$ cat config.mk
export PLATFORM = asap7
export DESIGN_NAME = rr_grant_arbiter8
export DESIGN_NICKNAME = d
export VERILOG_FILES = /design/src/rtl/rr_grant_arbiter8.sv
export SDC_FILE = /design/constraint.sdc
export NUM_CORES = 1
export LEC_CHECK = 0
export ABC_AREA = 0
export BUFFER_PORTS_ARGS = -buffer_cell BUFx2_ASAP7_75t_R
export CAP_MARGIN = 20
export CELL_PAD_IN_SITES_DETAIL_PLACEMENT = 2
export CELL_PAD_IN_SITES_GLOBAL_PLACEMENT = 2
export CORE_MARGIN = 2
export CORE_UTILIZATION = 39
export CORNER = BC
export CTS_CLUSTER_SIZE = 10
export DETAILED_ROUTE_END_ITERATION = 8
export MAX_ROUTING_LAYER = M5
export PLACE_DENSITY = 0.8
export SYNTH_ARGS = -nofsm -noshare
export SYNTH_HDL_FRONTEND = slang
export SYNTH_SLANG_ARGS = --single-unit
$ cat constraint.sdc
# times in ps, capacitances in fF
create_clock -name clk -period 390 [get_ports clk]
set_input_delay 39 -clock clk [delete_from_list [all_inputs] [get_ports clk]]
set_output_delay 39 -clock clk [all_outputs]
set_load 1 [all_outputs]
$ cat src/rtl/rr_grant_arbiter8.sv
// rtl/rr_grant_arbiter8.sv - 8-way round-robin arbiter with registered one-hot grant and hold timeout
module rr_grant_arbiter8 #(
  parameter int MAX_HOLD = 16
) (
  input  logic       clk,
  input  logic       rst_n,
  input  logic [7:0] req,
  input  logic       done,
  output logic [7:0] gnt,
  output logic [2:0] gnt_idx,
  output logic       gnt_valid,
  output logic       timeout
);

  typedef enum logic {IDLE, GRANT} state_t;

  // Last cycle of a grant that would otherwise run into the hold budget.
  localparam logic [7:0] HOLD_LAST = 8'((MAX_HOLD == 0) ? 0 : MAX_HOLD - 1);
  localparam logic       HOLD_EN   = (MAX_HOLD != 0);

  state_t     state, state_nx;
  logic [2:0] ptr, ptr_nx;
  logic [2:0] idx_nx;
  logic [7:0] hold_cnt, hold_nx;
  logic       valid_nx;
  logic       timeout_nx;
  logic [7:0] gnt_nx;

  logic [2:0] pick;
  logic [2:0] cand;
  logic       found;

  logic       release_done;
  logic       release_drop;
  logic       release_to;

  // Search ptr+1 .. ptr+8; the previous owner (ptr) is examined last.
  always_comb begin
    pick  = ptr;
    cand  = ptr;
    found = 1'b0;
    for (int k = 1; k <= 8; k++) begin
      cand = ptr + 3'(k);
      if (!found && req[cand]) begin
        found = 1'b1;
        pick  = cand;
      end
    end
  end

  always_comb begin
    release_done = done;
    release_drop = ~req[gnt_idx];
    release_to   = HOLD_EN && (hold_cnt == HOLD_LAST);
  end

  always_comb begin
    state_nx   = state;
    ptr_nx     = ptr;
    idx_nx     = gnt_idx;
    hold_nx    = hold_cnt;
    valid_nx   = gnt_valid;
    timeout_nx = 1'b0;
    case (state)
      IDLE: begin
        if (found) begin
          state_nx = GRANT;
          idx_nx   = pick;
          ptr_nx   = pick;
          valid_nx = 1'b1;
          hold_nx  = 8'd0;
        end
      end
      GRANT: begin
        if (release_done || release_drop || release_to) begin
          state_nx   = IDLE;
          valid_nx   = 1'b0;
          timeout_nx = release_to && !release_done && !release_drop;
        end else if (hold_cnt != 8'hFF) begin
          hold_nx = hold_cnt + 8'd1;
        end
      end
      default: begin
        state_nx = IDLE;
        valid_nx = 1'b0;
      end
    endcase
    gnt_nx = valid_nx ? (8'd1 << idx_nx) : 8'd0;
  end

  always_ff @(posedge clk) begin
    if (!rst_n) begin
      state     <= IDLE;
      ptr       <= 3'd7;
      hold_cnt  <= 8'd0;
      gnt       <= 8'h00;
      gnt_idx   <= 3'd0;
      gnt_valid <= 1'b0;
      timeout   <= 1'b0;
    end else begin
      state     <= state_nx;
      ptr       <= ptr_nx;
      hold_cnt  <= hold_nx;
      gnt       <= gnt_nx;
      gnt_idx   <= idx_nx;
      gnt_valid <= valid_nx;
      timeout   <= timeout_nx;
    end
  end

endmodule

==> results of run 1 <==
## worst max path at each step
stage / startpoint / endpoint / slack [ps]
3_5_place_dp: ptr[1]$_SDFFE_PN1P_ / gnt[5]$_SDFF_PN0_ / 36
3_3_place_gp: ptr[0]$_SDFFE_PN1P_ / gnt[5]$_SDFF_PN0_ / 39
2_1_floorplan: ptr[1]$_SDFFE_PN1P_ / gnt[1]$_SDFF_PP0_ / 68
4_1_cts: ptr[1]$_SDFFE_PN1P_ / gnt[5]$_SDFF_PN0_ / 34
6_report: ptr[1]$_SDFFE_PN1P_ / gnt[1]$_SDFF_PP0_ / 32
5_1_grt: ptr[1]$_SDFFE_PN1P_ / gnt[1]$_SDFF_PP0_ / 20
## worst max-delay path: stages, from the launching register on
cell	delay [ps]
DFFHQNx1	70
BUFx6f	26
NOR2x1	12
XNOR2x2	30
NOR3x1	14
OR4x1	30
OR5x2	46
OA211x2	35
AO222x2	35
AOI211x1	21
AND3x2	25
## routing by layer
layer	vias up	share of wire
M1	1028	-
M2	1439	0.44
M3	100	0.47
M4	14	0.071
M5	0	0.015
M6	0	0
M7	-	0
## registers in the layout (all words and copies together) (netlist names)
name and flops:
hold_cnt 8, gnt_valid 1, gnt 8, gnt_idx 3, state 1, ptr 3, timeout 1
## final cells by class
class	instances	area [sq um]
clock buffer	4	0.6561
fill	551	44.75
inverter	36	1.677
multi-input combinational	200	22.67
sequential	25	7.290
tap	66	1.925
timing repair buffer	30	2.347
## cell families (layout without fill, tap and decap cells)
| kind of cell | after synthesis | after routing |
|---|---|---|
| AO/OA/AOI/OAI | 67 | 67 |
| buffers and inverters | 48 | 70 |
| flip-flops | 25 | 25 |
| XOR/XNOR | 6 | 6 |
| AND/OR/NAND/NOR | 127 | 127 |
## power groups by stage
stage,combinational (W),sequential (W),clock [W]
floorplan,0.000592,0.000153,0
global placement,0.000642,0.000172,0
detailed placement,0.000646,0.000173,0
CTS,0.000648,0.000169,0.0000790
global route,0.000677,0.000171,0.0000814
finish,0.000648,0.000169,0.0000773
## per-stage QoR
step,total power (W),setup WS [ps],hold WS (ps)
2_1_floorplan,0.0007444,68.37,40.41
3_3_place_gp,0.0008143,39.25,43.82
3_5_place_dp,0.0008196,35.93,42.85
4_1_cts,0.0008964,34.15,17.24
5_1_grt,0.0009291,19.95,16.51
6_report,0.0008941,32.29,18.12
## layout by cell type, fill, tap and decap left out, drive strengths merged, types with 13 or more instances in the layout
cell type / instances
DFFHQN: 25
INV: 36
OR3: 24
NAND2: 23
AND2: 21
AND4: 13
OA211: 21
AND3: 14
NOR2: 14
BUF: 34
==> impl_results.md, run 1 <==
- Leading post-synthesis cells by cell area: DFFHQNx1 22%, OA211x2 7.4%, NAND2x1 5.8%
- Fin util: 0.4497
- GR Overflow Total: 0
- Mean area per synthesized cell: roughly 0.12 sq um
- Count leader, synth: INVx1
- Setup violations, final: 0
- Worst min path class: in -> reg
- Max Clock Skew: 3.970 ps
- Switch Pwr: ~0.00041 W
- DRC: 0
- Total GRT Usage: 0.07007
- Area Growth Syn to Fin: 11.07%
- Cell Int Power: between 0.0004 and 0.0005 W
- Global-route wire length before repair: roughly 1300 um
- TNS Setup: 0 ps
- Top_reg_cell synth: DFFHQNx1
- Port Buffers: 23
- Hold depth: 2
- DR WL M4: roughly 56 um
- Routed M2 length: about 350 um
- XOR/XNOR Fraction of Synth Area: 0.02923
- Post-Syn Area: 32.92 sq um
- CTS root buf: BUFx2
- Hold_buf cts: 0
- Clk sinks: 25
- Hold Vio Cnt, Final: 0
- Sequential fraction of the synthesis area: 0.2214
- DIE AREA: approximately 170 sq um
- Largest net degree at the start of global routing: 16
- Layout cell share with drive strength beyond 1: 0.3864
- Worst setup path class: reg -> reg
- Core Region: 81.31 sq um
- DR pass1 iterations: 4
- Post-route ant nets: 0
- Die H: roughly 13 um
- PwrDens: approximately 24,000 nW/um^2
- Net Count, Synth: roughly 280
- CP Capture Type: flop
- Nets@finish: approximately 310
- Gate Count Post-Synth: ~270
- Final instance area: ~37 sq um
- Post-synthesis async set-or-reset flop share: 0
- Largest family of logic cells by synthesized area: simple AND/OR/NAND/NOR gates
- RSZ-0062 raised after global routing: false
- Sequential Power Share: 0.189
- Clock share of power: 0.086
- Critical Path Fanout Max: 12
- M3 wire len: about 370 um
- VDD IR max: between 4000 and 5000 uV
- Slew margin rel.: 0.7181
- Detailed Place HPWL: approximately 640 um
- Clock Latency Late Sink: 39 ps
- Fin cells: around 360
- Area leader, netlist: DFFHQNx1
- Vias in the first global route: 2,502
- Setup bufs post-CTS: 0
- Routed Wire Length: around 790 um
- Clock Tree Buf Depth: 2
- Adder-Cell Fraction of Synth Area: 0
- Total CTS buffers: 3
- Crit start category: flop
- M2 usage: 0.1273
- Post-Place Cell Area: roughly 36 sq um
- Status: complete, no violations
- Hold Path End: ptr[0]$_SDFFE_PN1P_
- Sw frac: 0.4558
- Simple logic cell fraction of the synthesized area: 0.3751
- Combinational share of power: 0.725
- Routed len/inst: 2.177 um
- Leakage: ~22 nW
- Starting Density: 0.4049
- CTS resizes: 0
- Hold path start: rst_n
- Global route hottest layer: M2
- Max-cap violations: 0
- Critical path arrival: about 390 ps
- Crit path time final: 357.7 ps
- Vias/cell: about 7.1
- Post-placement cell count: 357
- M4 Usage GRT: 0.01365
- M3 usage: 0.1094
- Post-synth top cells: 34 x INVx1, 25 x DFFHQNx1, 22 x NAND2x1, 22 x OR3x1
- R2R Path Start: ptr[1]$_SDFFE_PN1P_
- Reg2reg end: gnt[1]$_SDFF_PP0_
- Final Max Slew Viols: 0
- Seq cells post-synth: 25
- Reg2Reg Depth: 10
- Placer Congestion: 0.6635
- DIE WIDTH: around 13 um
- DRT iter0 DRCs: 65
- Worst-Margin Slew: approximately 90 ps
- Critical Path RT: 421 ps
- Routed via count: 2,581
- Final worst path period share: 0.9172
- Slack of the worst reg-to-reg path: 32 ps
- Yosys cell types: just over 40
- N_diodes: 0
- Htree depth: 1
- Fmax: approximately 2.8 GHz
- Compound-Gate Fraction of Synth Area: 0.2843
- TritonCTS clock tree: built
- Clk slew on worst S/H paths: 34 ps
- Core Rows: 33
- Top-area cell type share of the netlist area: 0.2214
- IO Count: 24
- Synth warn: 1
No activity file was read; power rests on OpenSTA's default activity.
==> inputs of run 2 (changes only) <==
==> constraint.sdc (replaced) <==
# times in ps, capacitances in fF
create_clock -name clk -period 390 [get_ports clk]
set_input_delay 19.5 -clock clk [delete_from_list [all_inputs] [get_ports clk]]
set_output_delay 19.5 -clock clk [all_outputs]
set_load 1 [all_outputs]
==> impl_results.md, run 2 (synthesis gave the netlist of run 1 again) <==
- Commonest cells after routing, fill and taps aside: 34 x INVx1, 27 x BUFx2, 25 x DFFHQNx1 (was 34 x INVx1, 26 x BUFx2, 25 x DFFHQNx1)
- IO Count: 24 (unchanged)
- Hold WS: 7.552 ps (was 18.12 ps)
- N_diodes: 0 (unchanged)
- Final instance area: 36.64 sq um (was 36.57 sq um)
- Setup WS pre-CTS: 35.93 ps (unchanged)
- Crit start category: flop (unchanged)
- Hold Path End: timeout$_SDFF_PN0_ (was ptr[0]$_SDFFE_PN1P_)
- Hold Vio Cnt, Final: 0 (unchanged)
- Die H: 13.19 um (unchanged)
- Hold path start: done (was rst_n)
- Clock Tree Buf Depth: 2 (unchanged)
- Global-route wire length before repair: 1261 um (was 1262 um)
- RSZ-0062 raised after global routing: false (unchanged)
- M3 wire len: 370 um (was 371 um)
- Fmax: 2.801 GHz (was 2.796 GHz)
- TNS Setup: 0 ps (unchanged)
- Core Region: 81.31 sq um (unchanged)
- Combinational share of power: 0.725 (about the same)
- Switch Pwr: 0.0004075 W (about the same)
- Status: complete, no violations (unchanged)
- Clock share of power: 0.086 (about the same)
- Worst min path class: in -> reg (unchanged)
- DIE AREA: 173.9 sq um (unchanged)
- CP Capture Type: flop (unchanged)
- Core Rows: 33 (unchanged)
- Htree depth: 1 (unchanged)
- Worst setup path class: reg -> reg (unchanged)
- Crit path time final: 357.0 ps (was 357.7 ps)
- Slew margin rel.: 0.7197 (was 0.7181)
- Critical Path Fanout Max: 12 (unchanged)
- Starting Density: 0.4049 (unchanged)
- Detailed Place HPWL: 636.6 um (unchanged)
- PwrDens: 24,410 nW/um^2 (was 24,450 nW/um^2)
- VDD IR max: 4049 uV (about the same)
- Post-Place Cell Area: 35.91 sq um (unchanged)
- R2R Path Start: ptr[1]$_SDFFE_PN1P_ (unchanged)
- Leakage: 22.37 nW (was 22.32 nW)
- Cell Int Power: 0.0004867 W (was 0.0004866 W)
- Vias/cell: 7.102 (was 7.150)
- TritonCTS clock tree: built (unchanged)
- Nets@finish: 308 (was 307)
- Final Max Slew Viols: 0 (unchanged)
- CTS root buf: BUFx2 (unchanged)
- DRC: 0 (unchanged)
- Clk sinks: 25 (unchanged)
- Routed len/inst: 2.163 um (was 2.177 um)
- Final worst path period share: 0.9154 (was 0.9172)
- Critical Path RT: 421 ps (about the same)
- Reg2Reg Depth: 10 (unchanged)
- Largest net degree at the start of global routing: 16 (unchanged)
- Placer Congestion: 0.6635 (unchanged)
- DR WL M4: 56 um (unchanged)
- Layout cell share with drive strength beyond 1: 0.3885 (was 0.3864)
- Setup ws final: 32.99 ps (was 32.29 ps)
- Routed via count: 2,571 (was 2,581)
- DRT iter0 DRCs: 65 (unchanged)
- Routed Wire Length: 783 um (was 786 um)
- Top Registers: gnt (8), hold_cnt (8) (unchanged)
- Setup violations, final: 0 (unchanged)
- Max-cap violations: 0 (unchanged)
- GR Overflow Total: 0 (unchanged)
- Routed M2 length: 343 um (was 345 um)
- Area Growth Syn to Fin: 11.29% (was 11.07%)
- Vias in the first global route: 2,510 (was 2,502)
- Reg2reg end: gnt[1]$_SDFF_PP0_ (unchanged)
- DIE WIDTH: 13.19 um (unchanged)
- Hold depth: 4 (was 2)
- Critical path arrival: 388 ps (was 389 ps)
- Clk slew on worst S/H paths: 34 ps (about the same)
- Total GRT Usage: 0.07007 (unchanged)
- Slack of the worst reg-to-reg path: 33 ps (was 32 ps)
- Max Clock Skew: 3.977 ps (was 3.970 ps)
- Worst-Margin Slew: 89.70 ps (was 90.21 ps)
- DR pass1 iterations: 4 (unchanged)
- Total CTS buffers: 3 (unchanged)
- Sw frac: 0.4557 (was 0.4558)
- Clock Latency Late Sink: 39 ps (about the same)
- Post-route ant nets: 0 (unchanged)
- Sequential Power Share: 0.188 (was 0.189)
- Port Buffers: 23 (unchanged)
- Commonest non-fill, non-tap cell in the layout: INVx1 (unchanged)
==> run 2: cell types whose count changed in the layout (fill, tap and decap cells not counted), sizes merged <==
cell and delta:
BUF +1
==> run 2: routing by layer <==
| layer | share of wire | GRT usage | up-vias |
|---|---|---|---|
| M3 | 0.47 | 0.1094 | 97 |
| M4 | 0.072 | 0.01365 | 14 |
| M6 | 0 | - | 0 |
| M1 | - | - | 1030 |
| M7 | 0 | - | - |
| M5 | 0.015 | 0.008708 | 0 |
| M2 | 0.44 | 0.1273 | 1430 |
==> run 2: layout make-up <==
type | instances | area [sq um]
Timing Repair Buffer | 31 | 2.420
Inverter | 36 | 1.677
Multi-Input combinational cell | 200 | 22.67
Sequential cell | 25 | 7.290
Tap cell | 66 | 1.925
Fill cell | 550 | 44.67
Clock buffer | 4 | 0.6561
==> run 2: critical path, cell delays in order (launching register included) <==
cell and delay (ps):
DFFHQNx1 70, BUFx6f 26, NOR2x1 11, XNOR2x2 30
NOR3x1 14, OR4x1 30, OR5x2 46, OA211x2 35
AO222x2 35, AOI211x1 21, AND3x2 25
==> run 2: metrics by stage <==
| step | total power, W | std cells | utilization |
|---|---|---|---|
| after floorplan | 0.0007444 | 273 | - |
| after global placement | 0.0008143 | 357 | 0.4416 |
| after detailed placement | 0.0008196 | 357 | 0.4416 |
| after CTS | 0.0008966 | 362 | 0.4506 |
| after global routing | 0.0009293 | 362 | 0.4506 |
| final | 0.0008943 | 362 | 0.4506 |
==> run 2: power groups by stage <==
stage               sequential, W  clock (W)  combinational, W
finish                   0.000169  0.0000773          0.000648
global route             0.000171  0.0000814          0.000677
CTS                      0.000169  0.0000790          0.000649
detailed placement       0.000173          0          0.000646
global placement         0.000172          0          0.000642
floorplan                0.000153          0          0.000592
==> run 2: worst max path at each step <==
stage | startpoint | endpoint | slack, ps | cells after the start
after global routing | ptr[1]$_SDFFE_PN1P_ | gnt[1]$_SDFF_PP0_ | 20 | 10
final | ptr[1]$_SDFFE_PN1P_ | gnt[1]$_SDFF_PP0_ | 33 | 10
after global placement | ptr[0]$_SDFFE_PN1P_ | gnt[5]$_SDFF_PN0_ | 39 | 9
after floorplan | ptr[1]$_SDFFE_PN1P_ | gnt[1]$_SDFF_PP0_ | 68 | 9
after CTS | ptr[1]$_SDFFE_PN1P_ | gnt[5]$_SDFF_PN0_ | 34 | 10
after detailed placement | ptr[1]$_SDFFE_PN1P_ | gnt[5]$_SDFF_PN0_ | 36 | 10
==> run 2: timing repair <==
action	CTS	global route
gates resized for setup	0	0
hold endpoints to repair	1	0
setup buffers	0	0
hold buffers	1	0
==> inputs of run 3 (changes only) <==
--- a/config.mk
+++ b/config.mk
@@ -11,12 +11,13 @@
 export CELL_PAD_IN_SITES_DETAIL_PLACEMENT = 2
 export CELL_PAD_IN_SITES_GLOBAL_PLACEMENT = 2
 export CORE_MARGIN = 2
-export CORE_UTILIZATION = 39
+export CORE_UTILIZATION = 40
 export CORNER = BC
+export CTS_BUF_LIST = BUFx4_ASAP7_75t_R
 export CTS_CLUSTER_SIZE = 10
 export DETAILED_ROUTE_END_ITERATION = 8
 export MAX_ROUTING_LAYER = M5
-export PLACE_DENSITY = 0.8
+export PLACE_DENSITY = 0.82
 export SYNTH_ARGS = -nofsm -noshare
 export SYNTH_HDL_FRONTEND = slang
 export SYNTH_SLANG_ARGS = --single-unit
==> impl_results.md, run 3 (synthesis gave the netlist of run 1 again) <==
- Sequential cell area: 7.290 sq um (unchanged)
- Hold Vio Cnt, Final: 0 (unchanged)
- DIE AREA: 170.9 sq um (was 173.9 sq um)
- Nets@finish: 306 (was 308)
- Htree depth: 1 (unchanged)
- Slew margin rel.: 0.7218 (was 0.7197)
- Worst min path class: in -> reg (unchanged)
- Setup bufs post-CTS: 0 (unchanged)
- Critical Path RT: 425 ps (was 421 ps)
- Fmax: 2.844 GHz (was 2.801 GHz)
- Final Max Slew Viols: 0 (unchanged)
- Starting Density: 0.4097 (was 0.4049)
- Crit path time final: 351.6 ps (was 357.0 ps)
- DIE WIDTH: 13.07 um (was 13.19 um)
- Clk sinks: 25 (unchanged)
- Status: complete, no violations (unchanged)
- Critical path arrival: 387 ps (was 388 ps)
- DR pass1 iterations: 3 (was 4)
- Vias/cell: 7.083 (was 7.102)
- DRT iter0 DRCs: 58 (was 65)
- Global-route wire length before repair: 1277 um (was 1261 um)
- Leakage: 21.86 nW (was 22.37 nW)
- CTS resizes: 0 (unchanged)
- Hold_buf cts: 1 (unchanged)
- Layout cell share with drive strength beyond 1: 0.3844 (was 0.3885)
- Max Clock Skew: 2.887 ps (was 3.977 ps)
- PwrDens: 23,990 nW/um^2 (was 24,410 nW/um^2)
- PnR Total Power: 0.0008671 W (was 0.0008943 W)
- Fill count: 545 (was 550)
- CTS root buf: BUFx4 (was BUFx2)
- IO Count: 24 (unchanged)
- Area Growth Syn to Fin: 9.786% (was 11.29%)
- Cell mode on critical path: OA211x2
- Detailed Place HPWL: 659.2 um (was 636.6 um)
- Clock Tree Buf Depth: 2 (unchanged)
- Routed Wire Length: 798 um (was 783 um)
- Max-cap violations: 0 (unchanged)
- Worst path cell trace: INVx4 > OA211x2 > OR3x1 > AND4x1 > AO221x1 > OA211x2 > AO222x2 > AOI211x1 > AND3x2 (was BUFx6f > NOR2x1 > XNOR2x2 > NOR3x1 > OR4x1 > OR5x2 > OA211x2 > AO222x2 > AOI211x1 > AND3x2)
- Slowest CP cell: DFFHQNx1 (unchanged)
- Post-route ant nets: 0 (unchanged)
- GR Overflow Total: 0 (unchanged)
- Setup violations, final: 0 (unchanged)
- Routed len/inst: 2.217 um (was 2.163 um)
- TNS Setup: 0 ps (unchanged)
- Commonest cells after routing, fill and taps aside: 34 x INVx1, 25 x DFFHQNx1, 24 x BUFx2 (was 34 x INVx1, 27 x BUFx2, 25 x DFFHQNx1)
- Clk slew on worst S/H paths: 22 ps (was 34 ps)
- Total CTS buffers: 3 (unchanged)
- CP peak stage delay: 76 ps (was 70 ps)
- TritonCTS clock tree: built (unchanged)
- Vias in the first global route: 2,465 (was 2,510)
- Final worst path period share: 0.9015 (was 0.9154)
- Total GRT Usage: 0.07549 (was 0.07007)
- Top Registers: gnt (8), hold_cnt (8) (unchanged)
- CP Capture Type: flop (unchanged)
- Fin util: 0.4498 (was 0.4506)
- Global route hottest layer: M2 (unchanged)
- Placer Congestion: 0.6939 (was 0.6635)
- Core Region: 80.35 sq um (was 81.31 sq um)
- Crit start category: flop (unchanged)
- Die H: 13.07 um (was 13.19 um)
- Worst-Margin Slew: 89.01 ps (was 89.70 ps)
- N_diodes: 0 (unchanged)
- Largest net degree at the start of global routing: 19 (was 16)
- Clock Latency Late Sink: 41 ps (was 39 ps)
- Port Buffers: 23 (unchanged)
- VDD IR max: 3943 uV (was 4049 uV)
- Critical Path Fanout Max: 14 (was 12)
- Commonest non-fill, non-tap cell in the layout: INVx1 (unchanged)
- M4 Usage GRT: 0.01303 (was 0.01365)
- Area of the multi-input gates: 22.67 sq um (unchanged)
- Worst setup path class: reg -> reg (unchanged)
- M2 usage: 0.1384 (was 0.1273)
- Routed via count: 2,550 (was 2,571)
- M3 usage: 0.1190 (was 0.1094)
- DRC: 0 (unchanged)
- RSZ-0062 raised after global routing: false (unchanged)
- Core Rows: 33 (unchanged)
==> run 3: path summary, 6_finish.rpt <==
path / startpoint / endpoint / slack, ps / cells past startpoint
setup / recovery: ptr[0]$_SDFFE_PN1P_ / gnt[7]$_SDFF_PN0_ / 38 / 9
hold / removal: done / timeout$_SDFF_PN0_ / 6 / 4
setup reg to reg: ptr[0]$_SDFFE_PN1P_ / gnt[7]$_SDFF_PN0_ / 38 / 9
hold reg to reg: hold_cnt[7]$_SDFFE_PN0P_ / hold_cnt[7]$_SDFFE_PN0P_ / 44 / 1
==> run 3: layout make-up <==
| cell class | count | area share |
|---|---|---|
| Multi-Input combinational cell | 200 | 0.6273 |
| Sequential cell | 25 | 0.2017 |
| Timing Repair Buffer | 29 | 0.06051 |
| Tap cell | 66 | 0.05325 |
| Inverter | 36 | 0.04639 |
| Clock buffer | 3 | 0.008471 |
| Clock inverter | 1 | 0.002420 |
==> run 3: metal layers <==
layer	vias to the layer above	routed length [um]
M6	0	0
M1	1026	-
M4	12	45
M3	84	393
M5	0	12
M2	1428	346
M7	-	0
==> run 3: worst max-delay path, delay by kind of cell (launching register included) <==
| kind | cells | cell delay [ps] |
|---|---|---|
| DFF | 1 | 76 |
| AOI/OAI and AO/OA | 5 | 155 |
| buffers and inverters | 1 | 22 |
| and+or+nand+nor | 3 | 88 |
==> run 3: stage by stage <==
stage          instances  setup slack, ps  hold slack, ps  area (sq um)
2_1_floorplan        273            68.37           24.55         32.92
3_3_place_gp         355            41.50           42.08         35.68
3_5_place_dp         355            35.88           41.68         35.68
4_1_cts              360            38.76           4.836         36.14
5_1_grt              360            24.53           6.005         36.14
6_report             360            38.43           5.774         36.14
==> run 3: report_power, final <==
group          switching (W)  leakage, nW  internal (W)
combinational       0.000347         17.6      0.000301
sequential         0.0000304         4.01      0.000135
clock              0.0000326        0.294     0.0000203
